**src/rtl/fact_ctrl.sv**
```systemverilog
// fact_ctrl -- recursive-factorial controller driving an external LIFO stack.
//
// On start it pushes n, n-1, ..., 2 onto the attached stack, then pops each
// value back and multiplies it into a 32-bit accumulator. The product
// (n! mod 2^32) is reported with a one-cycle done pulse. An operand too large
// for the stack depth is rejected up front with overflow set, before any
// stack command is issued.
//
// Parameters:
//   DEPTH       usable entries in the attached stack; largest accepted n is DEPTH+1
// Ports:
//   clk         clock, rising edge
//   rst_n       synchronous active-low reset
//   start       run request, sampled only in IDLE
//   n           4-bit operand, sampled with start
//   busy        high in every state except IDLE
//   done        one-cycle completion pulse
//   overflow    valid with done: operand exceeded DEPTH+1
//   result      n! mod 2^32, held until the next accepted start
//   stack_rw    stack command: 0 = push, 1 = pop, 2 = idle
//   stack_push  data written to the stack on a push
//   stack_pop   stack read data, valid the cycle after a pop command
module fact_ctrl #(
  parameter int DEPTH = 3
) (
  input  logic        clk,
  input  logic        rst_n,
  input  logic        start,
  input  logic [3:0]  n,
  output logic        busy,
  output logic        done,
  output logic        overflow,
  output logic [31:0] result,
  output logic [1:0]  stack_rw,
  output logic [31:0] stack_push,
  input  logic [31:0] stack_pop
);

  localparam int DW   = (DEPTH < 2) ? 1 : $clog2(DEPTH + 1);
  localparam int NMAX = DEPTH + 1;

  localparam logic [1:0] RW_PUSH = 2'd0;
  localparam logic [1:0] RW_POP  = 2'd1;
  localparam logic [1:0] RW_IDLE = 2'd2;

  typedef enum logic [2:0] {
    S_DRAIN,
    S_IDLE,
    S_PUSH,
    S_POP,
    S_MUL,
    S_DONE
  } state_t;

  state_t         state_reg, state_next;
  logic [DW-1:0]  drain_cnt_reg, drain_cnt_next;
  logic [3:0]     cnt_reg, cnt_next;
  logic [3:0]     pend_reg, pend_next;
  logic [31:0]    acc_reg, acc_next;
  logic [31:0]    result_reg, result_next;
  logic           overflow_reg, overflow_next;
  logic [31:0]    product;
  logic           too_big;

  // Truncating multiply: only the low 32 bits of the product are kept.
  assign product = acc_reg * stack_pop;
  assign too_big = (int'(n) > NMAX);

  always_ff @(posedge clk) begin
    if (!rst_n) begin
      state_reg     <= S_DRAIN;
      drain_cnt_reg <= DW'(DEPTH);
      cnt_reg       <= '0;
      pend_reg      <= '0;
      acc_reg       <= '0;
      result_reg    <= '0;
      overflow_reg  <= 1'b0;
    end else begin
      state_reg     <= state_next;
      drain_cnt_reg <= drain_cnt_next;
      cnt_reg       <= cnt_next;
      pend_reg      <= pend_next;
      acc_reg       <= acc_next;
      result_reg    <= result_next;
      overflow_reg  <= overflow_next;
    end
  end

  always_comb begin
    state_next     = state_reg;
    drain_cnt_next = drain_cnt_reg;
    cnt_next       = cnt_reg;
    pend_next      = pend_reg;
    acc_next       = acc_reg;
    result_next    = result_reg;
    overflow_next  = overflow_reg;
    stack_rw       = RW_IDLE;
    stack_push     = '0;

    case (state_reg)
      // The stack itself has no reset, so after every reset we blindly pop
      // DEPTH times to discard whatever an interrupted run left behind.
      S_DRAIN: begin
        stack_rw       = RW_POP;
        drain_cnt_next = drain_cnt_reg - 1'b1;
        if (drain_cnt_reg <= DW'(1)) begin
          state_next = S_IDLE;
        end
      end

      S_IDLE: begin
        if (start) begin
          if (too_big) begin
            overflow_next = 1'b1;
            result_next   = '0;
            state_next    = S_DONE;
          end else if (n <= 4'd1) begin
            overflow_next = 1'b0;
            result_next   = 32'd1;
            state_next    = S_DONE;
          end else begin
            overflow_next = 1'b0;
            acc_next      = 32'd1;
            cnt_next      = n;
            pend_next     = n - 4'd1;
            state_next    = S_PUSH;
          end
        end
      end

      // Factor 1 is never pushed, so n-1 values go onto the stack.
      S_PUSH: begin
        stack_rw   = RW_PUSH;
        stack_push = {28'd0, cnt_reg};
        cnt_next   = cnt_reg - 4'd1;
        if (cnt_reg == 4'd2) begin
          state_next = S_POP;
        end
      end

      S_POP: begin
        stack_rw   = RW_POP;
        state_next = S_MUL;
      end

      // stack_pop carries the value requested in the preceding POP cycle.
      S_MUL: begin
        acc_next  = product;
        pend_next = pend_reg - 4'd1;
        if (pend_reg == 4'd1) begin
          result_next = product;
          state_next  = S_DONE;
        end else begin
          state_next = S_POP;
        end
      end

      S_DONE: begin
        state_next = S_IDLE;
      end

      default: begin
        state_next = S_DRAIN;
      end
    endcase
  end

  assign busy     = (state_reg != S_IDLE);
  assign done     = (state_reg == S_DONE);
  assign overflow = overflow_reg;
  assign result   = result_reg;

endmodule

```
**config.mk**
```make
export PLATFORM = asap7
export DESIGN_NAME = fact_ctrl
export DESIGN_NICKNAME = d
export VERILOG_FILES = /design/src/rtl/fact_ctrl.sv
export SDC_FILE = /design/constraint.sdc
export NUM_CORES = 1
export LEC_CHECK = 0
export BUFFER_PORTS_ARGS = -buffer_cell BUFx4_ASAP7_75t_R
export CORE_MARGIN = 1.5
export CORE_UTILIZATION = 55
export CORNER = TC
export DETAILED_ROUTE_END_ITERATION = 10
export GPL_ROUTABILITY_DRIVEN = 1
export PLACE_DENSITY = 0.75
export SYNTH_ARGS = -nofsm -noshare
export SYNTH_HDL_FRONTEND = slang
export SYNTH_SLANG_ARGS = --single-unit
```
**constraint.sdc**
```tcl
# times in ps, capacitances in fF
create_clock -name clk -period 1600 [get_ports clk]
set_input_delay 160 -clock clk [delete_from_list [all_inputs] [get_ports clk]]
set_output_delay 160 -clock clk [all_outputs]
set_load 1 [all_outputs]
```
==> flow_metrics.env <==
export IMPL_finalSetupViolCount=0
export IMPL_die_y_um=25.6
export IMPL_synth_area_leaders="FAx1, AND2x2, INVx1"
export IMPL_numClockSinks=78
export IMPL_rsz0062_at_grt="false"
export IMPL_critPathArrivalTime_ps=1152
export IMPL_stdcell_count=2760
export IMPL_cp_startpoint="acc_reg[6]"
export IMPL_core_region_area_um2=505
export IMPL_wl_m4_um=779
export IMPL_period_share_pct=69.3
export IMPL_slew_violations=0
export IMPL_wl_mm=6.32
export IMPL_cp_required_ps=1643
export IMPL_placedCellCount=2744
export IMPL_vias=19303
export IMPL_ctsHoldBuffers=0
export IMPL_nNetsFinal=3027
export IMPL_r2r_start="acc_reg[6]"
export IMPL_drc=0
export IMPL_cts_resized=0
export IMPL_min_path_cells=1
export IMPL_grt_pass1_wl_mm=9.99
export IMPL_port_buffers=79
export IMPL_floorplan_rows=83
export IMPL_h_tree_depth=3
export IMPL_crit_path_max_fanout=27
export IMPL_ys_ff_latch=78
export IMPL_io_pin_count=108
export IMPL_peakVddDrop_mv=1.45
export IMPL_cts_tree="done"
export IMPL_ant_nets=0
export IMPL_clockBufferDepth=2
export IMPL_synthArstFlopShare_pct=0
export IMPL_power_density_nw_per_um2=3130
export IMPL_drive_above_1_share_pct=39.3
export IMPL_gp_congestion=0.610
export IMPL_yosysTopAreaCell="FAx1"
export IMPL_synth_cells=2620
export IMPL_synth_commonest_cells="INVx1, AND2x2, FAx1, BUFx2, XNOR2x2"
export IMPL_start_kind="register"
export IMPL_netlist_area_um2=280
export IMPL_grt_max_degree=87
export IMPL_syn_area_per_cell_um2=0.107
export IMPL_outcome="finished clean"
export IMPL_die_area_um2=654
export IMPL_first_pass_iters=4
export IMPL_yosysWarningCount=1
export IMPL_wire_per_inst_um=2.29
export IMPL_grt_pass1_vias=19107
export IMPL_synthFlopType="DFFHQNx1"
export IMPL_p_leak_uw=0.306
export IMPL_max_freq_ghz=0.902
export IMPL_antenna_cells=0
export IMPL_routedLengthm2_mm=1.90
export IMPL_cts_buffers=9
export IMPL_route_m3_wl_mm=3.46
export IMPL_yosysUniqueCellTypes=42
export IMPL_finalSetupTns_ps=0
export IMPL_ys_seq_area_share_pct=8.11
export IMPL_reg2reg_slack_ps=491
export IMPL_slew_headroom_pct=29.9
export IMPL_maxCapViolations=0
export IMPL_hold_viol=0
export IMPL_cts_clk_slew_worst_paths_ps=19
export IMPL_post_cts_setup_buffer_count=0
export IMPL_path_class="register to register"
export IMPL_finalCriticalPeriod_ps=1109
export IMPL_min_from="result[0]"
export IMPL_cp_end_kind="register"
export IMPL_hold_path_class="register to register"
export IMPL_die_width_um=25.6
export IMPL_finalClockSkew_ps=3.11
export IMPL_r2r_cells=26
export IMPL_insertion_delay_ps=55
export IMPL_design_area_um2=287
export IMPL_dr_first_iter_drc_count=417
export IMPL_area_delta_synth_final_pct=2.17
export IMPL_place_area_um2=284
export IMPL_r2r_end="result[27]"
export IMPL_grt_ovfl_total=0
export IMPL_root_buffer="BUFx8"
export IMPL_yosys_area_top_type_share_pct=29.0
export IMPL_viasPerCell=6.99
export IMPL_worstHoldEndpoint="result[0]"
export IMPL_grt_usage_pct=12.0
export IMPL_dp_hpwl_mm=5.08
export IMPL_worst_slew_pin_slew_ps=224
export IMPL_yosysMostFrequentCell="INVx1"
export IMPL_start_util_pct=55.6
export IMPL_nFillCells=2645
[critical path, stage by stage, from the launching register on]
cell and delay [ps]:
DFFHQNx1 49, INVx1 98, AND2x2 45, FAx1 44
INVx1 23, FAx1 48, INVx1 21, FAx1 59
XNOR2x2 46, XNOR2x2 32, XNOR2x2 39, XOR2x2 38
FAx1 42, INVx1 21, FAx1 112, XOR2x2 64
NAND2x1 14, OR3x1 32, OR2x2 25, AO31x2 20
OA211x2 39, OA211x2 40, AO211x2 31, AND3x2 24
OAI21x1 15, AND5x1 43, AO221x2 24
[layout make-up]
| cell class | instances | area (µm²) | area share (%) |
|---|---|---|---|
| multi-input cells | 1646 | 214 | 74.6 |
| inverters | 739 | 32.3 | 11.3 |
| flip-flops and latches | 78 | 22.7 | 7.94 |
| repair buffers | 87 | 8.76 | 3.06 |
| well taps | 166 | 4.84 | 1.69 |
| clock buffers | 11 | 2.13 | 0.743 |
| tie cells | 28 | 1.22 | 0.427 |
| clock inverters | 5 | 0.773 | 0.270 |
[kinds of logic after synthesis]
kind of cell	share of synthesized area, %
AND/OR/NAND/NOR	24.6
AO/OA/AOI/OAI	8.70
adder cells (fa/ha/maj)	30.8
buffers and inverters	15.7
XOR/XNOR	12.1
other	0.0156
flip-flops	8.11
[report_power, final]
group          total [µW]  switching (µW)  internal, µW
combinational         763             444           318
sequential           80.1            6.09          74.0
clock                54.2            25.4          28.7
total                 897             476           421
[cells in the final DEF, fill, tap and decap left out, drive strengths merged, types with 6 or more instances in the layout]
cell type,instances
OR3,30
MAJ,38
XNOR2,142
NAND2,69
OA21,38
OA211,55
BUF,98
OR2,32
INV,743
TIELO,28
AND3,44
OAI21,11
DFFHQN,78
AO221,6
FA,399
AND4,7
AO22,12
NOR2,54
AO21,59
AOI21,10
AND2,534
AO32,13
XOR2,69
[through the flow]
step,utilization [%],worst slack [ps],power (µW),hold WS (ps)
floorplan,-,504,755,56.4
CTS,56.8,495,896,61.2
detailed placement,56.2,449,841,60.4
global placement,56.2,463,836,59.7
global route,56.8,445,932,63.9
finish,56.8,491,897,60.8
[layer usage]
layer,GRT usage [%],up-vias,share of wire [%]
M3,27.5,1409,55
M2,25.3,11179,30
M4,2.81,150,12
M6,0,0,0.016
M7,0,-,0
M1,-,6563,-
M5,2.18,2,2.8
[worst max path at each step]
| stage | to | slack, ps |
|---|---|---|
| floorplan | result[27] | 504 |
| global placement | result[27] | 463 |
| detailed placement | result[27] | 449 |
| CTS | result[27] | 495 |
| global route | result[27] | 445 |
| finish | result[27] | 491 |
(Power assumes the default switching activity.)
